$ cat src/rtl/ifetch_queue.sv
// rtl/ifetch_queue.sv - instruction fetch stage with prefetch queue and redirect flush
module ifetch_queue #(
  parameter int DEPTH = 4,
  parameter int AW    = 16,
  parameter int DW    = 32,
  localparam int PW   = $clog2(DEPTH),
  localparam int CW   = $clog2(DEPTH) + 1
) (
  input  logic          clk_i,
  input  logic          rst_i,
  output logic [AW-1:0] im_addr_o,
  input  logic [DW-1:0] im_data_i,
  input  logic          redirect_i,
  input  logic [AW-1:0] redirect_addr_i,
  input  logic          ir_ready_i,
  output logic          ir_valid_o,
  output logic [DW-1:0] ir_o,
  output logic [AW-1:0] ir_pc_o,
  output logic [CW-1:0] count_o
);

  logic [AW+DW-1:0] entry_q [DEPTH];
  logic [PW-1:0]    rd_ptr_q, rd_ptr_d;
  logic [PW-1:0]    wr_ptr_q, wr_ptr_d;
  logic [CW-1:0]    count_q, count_d;
  logic [AW-1:0]    fetch_pc_q, fetch_pc_d;
  logic             push, pop;

  assign ir_valid_o = (count_q != '0);
  assign pop        = ir_valid_o & ir_ready_i;
  // A pop frees a slot in the same cycle, so a full queue can still accept a word.
  assign push       = ~redirect_i & ((count_q < CW'(DEPTH)) | pop);

  assign im_addr_o  = fetch_pc_q;
  assign count_o    = count_q;
  assign ir_o       = ir_valid_o ? entry_q[rd_ptr_q][DW-1:0]     : '0;
  assign ir_pc_o    = ir_valid_o ? entry_q[rd_ptr_q][AW+DW-1:DW] : '0;

  always_comb begin
    rd_ptr_d   = rd_ptr_q;
    wr_ptr_d   = wr_ptr_q;
    count_d    = count_q;
    fetch_pc_d = fetch_pc_q;
    if (redirect_i) begin
      // The head handshake (if any) still completes; the rest of the queue is discarded.
      rd_ptr_d   = '0;
      wr_ptr_d   = '0;
      count_d    = '0;
      fetch_pc_d = redirect_addr_i;
    end else begin
      if (push) begin
        wr_ptr_d   = wr_ptr_q + PW'(1);
        fetch_pc_d = fetch_pc_q + AW'(1);
      end
      if (pop) begin
        rd_ptr_d = rd_ptr_q + PW'(1);
      end
      case ({push, pop})
        2'b10:   count_d = count_q + CW'(1);
        2'b01:   count_d = count_q - CW'(1);
        default: count_d = count_q;
      endcase
    end
  end

  always_ff @(posedge clk_i or posedge rst_i) begin
    if (rst_i) begin
      rd_ptr_q   <= '0;
      wr_ptr_q   <= '0;
      count_q    <= '0;
      fetch_pc_q <= '0;
    end else begin
      rd_ptr_q   <= rd_ptr_d;
      wr_ptr_q   <= wr_ptr_d;
      count_q    <= count_d;
      fetch_pc_q <= fetch_pc_d;
    end
  end

  // Entry storage needs no reset: outputs are masked whenever the queue is empty.
  always_ff @(posedge clk_i) begin
    if (push) begin
      entry_q[wr_ptr_q] <= {fetch_pc_q, im_data_i};
    end
  end

endmodule

$ cat config.mk
export PLATFORM = ihp-sg13g2
export DESIGN_NAME = ifetch_queue
export DESIGN_NICKNAME = d
export VERILOG_FILES = /design/src/rtl/ifetch_queue.sv
export SDC_FILE = /design/constraint.sdc
export NUM_CORES = 1
export LEC_CHECK = 0
export ABC_AREA = 1
export BUFFER_PORTS_ARGS = -buffer_cell sg13g2_buf_2
export CORE_ASPECT_RATIO = 1.25
export CORE_MARGIN = 24
export CORE_UTILIZATION = 53
export CTS_CLUSTER_DIAMETER = 30
export CTS_CLUSTER_SIZE = 8
export DETAILED_ROUTE_END_ITERATION = 7
export PLACE_DENSITY_LB_ADDON = 0.3
export SLEW_MARGIN = 5
export SYNTH_ARGS = -nofsm -noshare
export SYNTH_HDL_FRONTEND = slang
export SYNTH_SLANG_ARGS = --single-unit
$ cat constraint.sdc
create_clock -name clk_i -period 1.4 [get_ports clk_i]
set_input_delay 0.28 -clock clk_i [delete_from_list [all_inputs] [get_ports clk_i]]
set_output_delay 0.28 -clock clk_i [all_outputs]
set_load 0.01 [all_outputs]
Word level (Yosys, flattened, before mapping) --
Memory sizes are Yosys's and may differ from the RTL's. Index checks and enable logic that the tools add are counted. W data, S select, Z words.
Word-level totals: register bits after elaboration 23, output and inout bits 68, memories kept 1, word-level logic and storage cells 33, input port bits 52, bits in writable memories 192
Memories:
- entry_q | depth 4, bits a word 48, rd ports 1, clocked after Yosys merged registers in 0, write ports 1, line 22 | logic [AW+DW-1:0] entry_q [DEPTH];
Operators by class: bitwise operators 4, equality and inequality tests 2, add/sub/neg operators 5, multiplexer cells 12, $lt $le $gt $ge 1, reductions and logical operators 4
Operators with widths (number):
- $mux W16 | 3
- $mux W32 | 1
- $add A16 B1 Y16 const B | 1
- $mux W2 | 4
- $pmux W3 S2 | 1
- $reduce_bool A3 Y1 | 2
- $add A2 B1 Y2 const B | 2
- $reduce_bool A2 Y1 | 2
- $add A3 B1 Y3 const B | 1
- $lt A3 B3 Y1 const B | 1
- $mux W3 | 1
- $sub A3 B1 Y3 const B | 1
- $and A1 B1 Y1 | 2
- $eq A2 B1 Y1 const B | 1
- $eq A2 B2 Y1 const B | 1
- $mux W1 | 2
- $not A1 Y1 | 1
- $or A1 B1 Y1 | 1

Depth between registers and ports, before layout --
Gate-level depths: netlist (run 1).
depth in word-level cells 7, gate-level depth with buffers 11, gate-level depth less buffers 11

Worst setup path after synthesis (run 1) --
Ideal clock, no wire load.
path type register to register, start point reg fetch_pc_q[1], in the netlist im_addr_o[1], end point reg fetch_pc_q[15], in the netlist im_addr_o[15], arrival 1.407 ns, setup time 0.118 ns, period minus slack after synthesis 1.526 ns, buffers on the path 0, cell stages (with the launch flop) 12, setup slack -0.126 ns, data required time 1.282 ns, cells stage by stage dfrbpq_1 > nand2_2 > nor3_2 > nand4_1 > nor3_2 > nand4_1 > nor3_2 > nand2_2 > nand2_2 > nand3_1 > nand2_1 > nand2_2
On the way: cells in the longest elaborated chain, start to end 3
RTL lines:
- from (decl) | line 26 | logic [AW-1:0] fetch_pc_q, fetch_pc_d;
- from (signal assigned) | line 76 | fetch_pc_q <= fetch_pc_d;
- $add A16 B1 Y16 | line 53 | fetch_pc_d = fetch_pc_q + AW'(1);
- $mux W16 | line 51 | if (push) begin
- $mux W16 | line 44 | if (redirect_i) begin
No other way between the ends. The select of a mux whose other input is x is not followed. A chain may end at the register's enable or synchronous reset.

Worst setup path in the final report (run 1) --
start point reg rd_ptr_q[0], end point out ir_pc_o[0]
On the way: cells in the longest elaborated chain, start to end 2
RTL lines:
- from (decl) | line 23 | logic [PW-1:0] rd_ptr_q, rd_ptr_d;
- from (signal assigned) | line 73 | rd_ptr_q <= rd_ptr_d;
- $mem_v2 Z4 W48
- $mux W16 | line 37 | assign ir_pc_o = ir_valid_o ? entry_q[rd_ptr_q][AW+DW-1:DW] : '0;
- to (decl) | line 18 | output logic [AW-1:0] ir_pc_o,
No other way between the ends.

==> results.cfg, run 1 <==
[cells_and_area]
drive_gt1_share_pct = 22.6
num-fill-cells = 1318
diodes = 0
area_growth_pct = 44.4
fin_nets = 1737
finish.utilization_pct = 78.4

[floorplanning]
row_count = 54
start_util_pct = 54.3
core_area_mm2 = 0.0341
dieArea_mm2 = 0.0553
num_tap_cells = 0
io_pins = 120
die_height_um = 257
die_x_um = 215

[setup_path]
crit_fanout = 8
crit_family = buffers and inverters
r2r-start = im_addr_o[0]
arrival_ns = 1.24
crit_type = reg2out
path_buf_inv = 6
slowest_stage = dfrbpq_2
cp.required_ns = 1.12
worst_path_most_repeated_cell = buf_16
reg2reg_setup_slack_ns = 0.07
cp_num_cells = 9
worstPathCellList = inv_4, buf_16, buf_16, buf_16, buf_16, nand2b_1, nand3_1, a21oi_1, buf_2
r2r_cells = 11
r2r-end = im_addr_o[15]
cp-startpoint = rd_ptr_q[0]
worst_setup_path_start_kind = register
cp-end-kind = output pin
max_stage_delay_ns = 0.20
critPathCapture = ir_pc_o[0]

[synth]
ys_ff_latch = 215
synth_warnings = 1
ys.flop_type = dfrbpq_1
synth_top_area_share_pct = 56.9
ys_types = 18
ys_top_cells_by_count = o21ai_1 (249), nand2_1 (217), dfrbpq_1 (215)
syn_area_mm2 = 0.0185
yosys-top-cells-area = dfrbpq_1 (57%), o21ai_1 (12%), nand2_1 (8.5%), a21oi_1 (5.0%), nand2b_1 (4.8%)
yosys.area.top_type = dfrbpq_1
ys_seq_area_share_pct = 56.9
synthCells = 1194
yosys.cell_count.top_type = o21ai_1
synth_area_per_cell_um2 = 15.5

[drt]
vias = 9670
wl_per_cell_um = 23.7
drt_iter0_markers = 554
wl_um = 40900
drc_errors = 0
viasPerCell = 5.60
ant_nets = 0
dr.pass1.iters = 4

[pwr]
p_leak_nw = 719
power.density_mw_per_mm2 = 957
p_total_mw = 25.6
peakVddDrop_mv = 18.2

[worst_hold_path]
hold_class = in2reg

[clock_network]
cts_sinks = 215
tritoncts = built
cts_max_path_buffers = 3
clkLatencyLatePin_ns = 0.32
cts_hold_buf = 0
cts_root_buffer = buf_8
htreeDepth = 3
cts_buffers = 62
clk_pin_slew_ns = 0.02

[run]
maxCapViolCount = 0

[sta]
worst_pin_slew_ns = 0.208
slew_headroom_pct = 91.7
final.setup.worst_slack_ns = -0.117
final-hold-violation-count = 0
setup_viol = 45
final_max_slew_viol_count = 0
timing.final.crit_share_pct = 108
drv_fanout = 0
period_needed_ns = 1.52
hold_ws_ns = 0.159
max_freq_mhz = 659
skew_ns = 0.0106
rsz0062_at_grt = true
fin_setup_tns_ns = -2.45

[place]
numPortBuffers = 119
post-place-ws_ns = -0.0247
place_hpwl_um = 28000
gp_congestion = 0.539

[run_status]
status = finished with violations
violations = setup timing

[global_route]
grt_usage_pct = 9.44
grt_pass1_vias = 9369
grt_overflow = 0
grt_antenna_before_repair = 0
grt_pass1_wl_um = 61800
grt_max_degree = 9
cell families after synthesis:
logic type,after synthesis,share of synthesized area [%]
XOR/XNOR,4,0.314
AO/OA/AOI/OAI,361,17.8
buffers and inverters,203,6.86
flip-flops,215,56.9
AND/OR/NAND/NOR,410,18.1
other,1,0.0392
stage by stage:
step / cells / area (um2)
floorplan: 1385 / 19900
detailed placement: 1585 / 22000
global route: 1727 / 26700
global placement: 1584 / 22000
CTS: 1698 / 25900
finish: 1727 / 26700
layout by cell type, fill, tap and decap left out, drive strengths merged:
cell type	instances
o21ai	249
xnor2	4
inv	143
nor3	10
a21oi	101
buf	402
nand4	2
nand2	221
nand2b	98
a22oi	11
nand3b	1
nor2	11
dfrbpq	215
nand3	67
tiehi	192
worst min-delay path: cells and delay by family:
kind                   cells  cell delay (ns)
AND/OR/NAND/NOR            2             0.11
buffers and inverters      1             0.06
state kept, by name, summed over array words and instances (netlist names):
register / count
rd_ptr_q: 2
count_o: 3
entry_q: 192
wr_ptr_q: 2
im_addr_o: 16
what timing repair did:
action / 4_1_cts / 5_1_grt
endpoints found under the setup margin: 49 / 140
gates cloned: 0 / 0
hold endpoints to repair: 0 / 0
pin swaps: 15 / 44
setup buffers: 7 / 30
resized for setup: 85 / 89
metal layers:
metal	routed length [um]	track usage, %
Metal4	1920	0.647
Metal3	15800	13.0
Metal2	23200	25.5
Metal5	0	0
power breakdown:
group,internal (mW),switching [mW],total (mW)
clock network,7.22,2.67,9.89
logic,1.90,2.16,4.07
registers,10.9,0.684,11.6
area by class of cell:
type                            instances  area, um2  area share [%]
Sequential cell                       215      10500            39.5
Multi-Input combinational cell        775       6970            26.1
Timing Repair Buffer                  325       3790            14.2
Clock buffer                           77       3140            11.8
Tie cell                              192       1390            5.21
Inverter                              114        651            2.44
Clock inverter                         29        227           0.849
worst min-delay path by stage:
| stage | cells past startpoint | end | slack [ns] | startpoint |
|---|---|---|---|---|
| floorplan | 2 | entry_q[0][0] | 0.27 | entry_q[0][0] |
| global placement | 2 | entry_q[1][28] | 0.27 | entry_q[1][28] |
| detailed placement | 2 | entry_q[1][21] | 0.28 | entry_q[1][21] |
| CTS | 3 | im_addr_o[12] | 0.13 | redirect_addr_i[12] |
| global route | 3 | im_addr_o[12] | 0.13 | redirect_addr_i[12] |
| finish | 3 | im_addr_o[12] | 0.16 | redirect_addr_i[12] |
No activity file was read; power rests on OpenSTA's default activity.
==> run 2: changes to the inputs <==
--- a/config.mk
+++ b/config.mk
@@ -7,7 +7,7 @@
 export LEC_CHECK = 0
 export ABC_AREA = 1
 export BUFFER_PORTS_ARGS = -buffer_cell sg13g2_buf_2
-export CORE_ASPECT_RATIO = 1.25
+export CORE_ASPECT_RATIO = 0.7
 export CORE_MARGIN = 24
 export CORE_UTILIZATION = 53
 export CTS_CLUSTER_DIAMETER = 30
==> run 2 against run 1 <==
The run still ends with setup timing unresolved. Sequential power hardly changed. Maximum frequency is 3.3% higher. Combinational power is 5.4% higher. Largest cell class unchanged. Register-to-register slack worse by 0.13 ns. Clock power is 15% lower. Routed wire length is 2.1% higher. Sequential share of layout area is 0.059 points lower. Clock-buffer cell count is 12 lower.
==> results.cfg, run 2 (same netlist as run 1, synthesis figures left out) <==
[setup_path]
worst_setup_path_start_kind = register
worstPathCellList = inv_8, buf_16, buf_16, buf_16, nand2b_1, nand3_1, a21oi_1, buf_2
slowest_stage = dfrbpq_2
cp-end-kind = output pin
max_stage_delay_ns = 0.22
r2r-end = im_addr_o[15]
r2r_cells = 12
arrival_ns = 1.19
worst_path_most_repeated_cell = buf_16
crit_type = reg2out
crit_fanout = 7
cp.required_ns = 1.12
r2r-start = im_addr_o[1]
reg2reg_setup_slack_ns = -0.06

[pwr]
p_leak_nw = 702
peakVddDrop_mv = 13.7
power.density_mw_per_mm2 = 907

[drt]
drc_errors = 0
ant_nets = 0
vias = 9277
dr.pass1.iters = 4
drt_iter0_markers = 443
viasPerCell = 5.48
wl_um = 41700
wl_per_cell_um = 24.6

[cells_and_area]
fin_nets = 1711
area_growth_pct = 44.6
largest_register_ffs = 192
num-fill-cells = 1253
regMostFlops = entry_q
diodes = 0
drive_gt1_share_pct = 23.3
final_cell_mix = o21ai_1 (249), nand2_1 (217), dfrbpq_1 (207)
final_common_cell = o21ai_1

[sta]
final-hold-violation-count = 0
final_max_slew_viol_count = 0
drv_fanout = 0
hold_ws_ns = 0.168
period_needed_ns = 1.47
max_freq_mhz = 681
rsz0062_at_grt = true
worst_pin_slew_ns = 0.243
setup_viol = 31
skew_ns = 0.0108
final.setup.worst_slack_ns = -0.0681
timing.final.crit_share_pct = 105
slew_headroom_pct = 90.3
fin_setup_tns_ns = -0.755

[global_route]
grt_antenna_before_repair = 0
grt_pass1_vias = 9422
grt_max_degree = 9
grt_usage_pct = 9.49
grt_pass1_wl_um = 62800
grt_overflow = 0

[clock_network]
tritoncts = built
cts_hold_buf = 0
clkLatencyLatePin_ns = 0.31
clk_pin_slew_ns = 0.02
cts_sinks = 215
cts_max_path_buffers = 3
cts_root_buffer = buf_8
cts_buffers = 56
htreeDepth = 3

[floorplanning]
io_pins = 120
start_util_pct = 54.8
num_tap_cells = 0
die_x_um = 271
dieArea_mm2 = 0.0554
row_count = 40
core_area_mm2 = 0.0337
die_height_um = 204

[place]
numPortBuffers = 119
gp_congestion = 0.524
post-place-ws_ns = -0.0642
place_hpwl_um = 28900

[worst_hold_path]
min_from = redirect_addr_i[0]
whs_endpoint = im_addr_o[0]
hold_depth = 3
hold_class = in2reg

[run]
maxCapViolCount = 0

[run_status]
status = finished with violations
violations = setup timing
[run 2: final cells by class]
type / instances / area (um2) / share of cell area [%]
sequential: 215 / 10500 / 39.4
multi-input combinational: 775 / 7080 / 26.5
timing repair buffer: 305 / 4300 / 16.1
clock buffer: 65 / 2590 / 9.69
tie: 192 / 1390 / 5.21
inverter: 114 / 650 / 2.43
clock inverter: 28 / 198 / 0.739
[run 2: how the worst max path moves through the flow]
stage                            start       endpoint  slack, ns
after global routing      im_addr_o[0]  im_addr_o[15]      -0.16
after global placement    im_addr_o[1]  im_addr_o[15]     0.0006
final                      rd_ptr_q[0]        ir_o[1]      -0.07
after detailed placement  im_addr_o[1]  im_addr_o[15]      -0.06
after CTS                  rd_ptr_q[0]        ir_o[6]      -0.06
after floorplan           im_addr_o[1]  im_addr_o[15]      -0.08
[run 2: through the flow]
stage               instances  utilization, %  total power [mW]  area [um2]
floorplan                1385               -              13.6       19900
global placement         1574            64.8              14.8       21900
detailed placement       1574            64.8              15.0       21900
CTS                      1688            77.6              23.9       26200
global route             1694            79.3              25.1       26800
finish                   1694            79.3              24.3       26800
[run 2: timing repair]
action / in CTS / in global routing
endpoints found under the setup margin: 51 / 128
pin swaps: 42 / 41
setup buffers: 21 / 6
resized for setup: 191 / 54
endpoints found under the hold margin: 0 / 0
[run 2: power by group]
part	total, mW	internal (mW)	switching [mW]
registers	11.6	10.9	0.706
logic	4.29	2.06	2.23
clock network	8.36	5.95	2.41
[run 2: metal layers]
metal / global-route usage, % / share of wire (%) / wire [um] / vias to the layer above
Metal5: 0 / 0 / 0 / -
Metal4: 0.0699 / 2.4 / 995 / 0
Metal3: 16.0 / 45 / 18600 / 183
Metal2: 22.5 / 53 / 22100 / 4223
Metal1: - / - / - / 4871
[run 2: worst max-delay path, delay by kind of cell, from the launching register on]
| family | cells | cell delay, ns |
|---|---|---|
| compound gates | 1 | 0.12 |
| buf+inv | 5 | 0.40 |
| simple gates | 2 | 0.12 |
| flops | 1 | 0.22 |
==> run 3: changes to the inputs <==
--- a/config.mk
+++ b/config.mk
@@ -5,11 +5,11 @@
 export SDC_FILE = /design/constraint.sdc
 export NUM_CORES = 1
 export LEC_CHECK = 0
-export ABC_AREA = 1
+export ABC_AREA = 0
 export BUFFER_PORTS_ARGS = -buffer_cell sg13g2_buf_2
 export CORE_ASPECT_RATIO = 0.7
 export CORE_MARGIN = 24
-export CORE_UTILIZATION = 53
+export CORE_UTILIZATION = 52
 export CTS_CLUSTER_DIAMETER = 30
 export CTS_CLUSTER_SIZE = 8
 export DETAILED_ROUTE_END_ITERATION = 7
==> run 3 against run 2 <==
The flow still finishes with violations (setup timing). Synthesized cell count is 42% lower. Via count is 33% lower. Clock skew down 0.0036 ns. First-iteration DRC count down 41%. Area after synthesis shrank 1.0%. Largest cell class unchanged.
==> results.cfg, run 3 <==
[pwr]
p_total_mw = 22.6
peakVddDrop_mv = 9.76
power.density_mw_per_mm2 = 933
p_leak_nw = 826

[synth]
synth_top_area_share_pct = 57.5
yosys-top-cells-area = dfrbpq_1 (58%), mux2_1 (19%), mux4_1 (10%), and2_1 (2.6%), buf_8 (1.7%)
yosys.area.top_type = dfrbpq_1
ys_types = 29
synth_warnings = 1
ys_top_cells_by_count = dfrbpq_1 (215), mux2_1 (191), and2_1 (52)
yosys.cell_count.top_type = dfrbpq_1
syn_area_mm2 = 0.0183
synth_area_per_cell_um2 = 26.2
ys.flop_type = dfrbpq_1
ys_seq_area_share_pct = 57.5
synthCells = 698
ys_ff_latch = 215

[place]
numPortBuffers = 119
post-place-ws_ns = 0.0819
gp_congestion = 0.499
place_hpwl_um = 24100

[clock_network]
cts_buffers = 56
cts_max_path_buffers = 3
tritoncts = built
cts_sinks = 215
htreeDepth = 3
clkLatencyLatePin_ns = 0.32
cts_root_buffer = buf_8
clk_pin_slew_ns = 0.02
cts_hold_buf = 0

[run_status]
status = finished with violations
violations = setup timing

[sta]
slew_headroom_pct = 87.8
final_max_slew_viol_count = 0
worst_pin_slew_ns = 0.307
timing.final.crit_share_pct = 102
setup_viol = 16
final.setup.worst_slack_ns = -0.0342
rsz0062_at_grt = true
max_freq_mhz = 697
skew_ns = 0.00720
period_needed_ns = 1.43
drv_fanout = 0
final-hold-violation-count = 0

[cells_and_area]
diodes = 0
fin_nets = 1157
largest_register_ffs = 192
final_cell_mix = dfrbpq_1 (211), tiehi (192), mux2_1 (191)
final_common_cell = dfrbpq_1
drive_gt1_share_pct = 24.1
regMostFlops = entry_q
area_growth_pct = 32.1

[drt]
viasPerCell = 5.44
vias = 6219
wl_metal4_um = 119
wl_metal3_um = 15200
ant_nets = 0
metal2Wirelength_um = 17800
dr.pass1.iters = 4
wl_per_cell_um = 28.9
wl_um = 33000
drt_iter0_markers = 263
drc_errors = 0

[setup_path]
worst_setup_path_start_kind = register
arrival_ns = 1.15
reg2reg_setup_slack_ns = 0.12
crit_fanout = 7
cp.required_ns = 1.12
crit_type = reg2out
cp-end-kind = output pin

[global_route]
grt_pass1_vias = 7016
grt_overflow = 0
grt_max_degree = 9
grt_usage_pct = 7.75
grt_antenna_before_repair = 0
grt_pass1_wl_um = 50000

[worst_hold_path]
hold_class = in2reg

[floorplanning]
core_area_mm2 = 0.0339
row_count = 40
dieArea_mm2 = 0.0558
num_tap_cells = 0
start_util_pct = 54.0
die_height_um = 205
io_pins = 120
die_x_um = 272

[run]
maxCapViolCount = 0
## run 3: path summary, 6_finish.rpt
check | endpoint | cells after the start | from
setup / recovery | ir_pc_o[12] | 5 | rd_ptr_q[0]
hold / removal | im_addr_o[6] | 3 | redirect_addr_i[6]
setup reg to reg | entry_q[2][18] | 6 | count_o[2]
hold reg to reg | entry_q[3][45] | 2 | entry_q[3][45]
max in group asynchronous | rd_ptr_q[1] | 3 | rst_i
min in group asynchronous | im_addr_o[11] | 2 | rst_i
## run 3: metal layers
metal	vias to the layer above	part of all wire [%]	track usage [%]
Metal1	3397	-	-
Metal2	2780	54	18.1
Metal3	42	46	13.4
Metal4	0	0.36	0
Metal5	-	0	0
## run 3: report_power, final
group / switching (mW) / internal (mW)
Clock: 2.39 / 5.84
Combinational: 1.08 / 1.96
Sequential: 0.665 / 10.6
Total: 4.13 / 18.4
## run 3: stage by stage
step | instances | instance area [um2] | utilization (%) | hold WS, ns | TNS [ns]
6_report | 1143 | 24200 | 71.4 | 0.132 | -0.297
5_1_grt | 1143 | 24200 | 71.4 | 0.0985 | -4.15
4_1_cts | 1135 | 24000 | 70.8 | 0.108 | -2.23
3_5_place_dp | 1032 | 20900 | 61.7 | 0.281 | 0
3_3_place_gp | 1032 | 20900 | 61.7 | 0.276 | 0
2_1_floorplan | 889 | 19700 | - | 0.262 | 0
## run 3: critical path, cell delays in order (launching register included)
cell	delay, ns
dfrbpq_2	0.22
buf_8	0.11
buf_4	0.12
mux4_1	0.23
and2_1	0.08
buf_2	0.09
## run 3: cell families (layout without fill, tap and decap cells)
group / after synthesis / after routing / share of synthesized area (%)
muxes: 239 / 239 / 28.9
DFF: 215 / 215 / 57.5
and+or+nand+nor: 133 / 133 / 6.79
buffers and inverters: 72 / 326 / 4.51
AOI/OAI and AO/OA: 26 / 26 / 1.30
xor gates and xnor gates: 12 / 12 / 0.951
other: 1 / 192 / 0.0396
## run 3: repair_timing
item                                    CTS  global route
endpoints found under the setup margin   45            48
pin swaps                                 9            29
setup buffers                             7             8
gates resized for setup                  34            20
## run 3: final cells by class
type                    count  area [um2]
tie cells                 192        1390
clock buffers              63        2530
inverters                   8        45.4
multi-input cells         410        6950
flip-flops and latches    215       10500
repair buffers            222        2510
clock inverters            33         230
fillers                  1386        9690
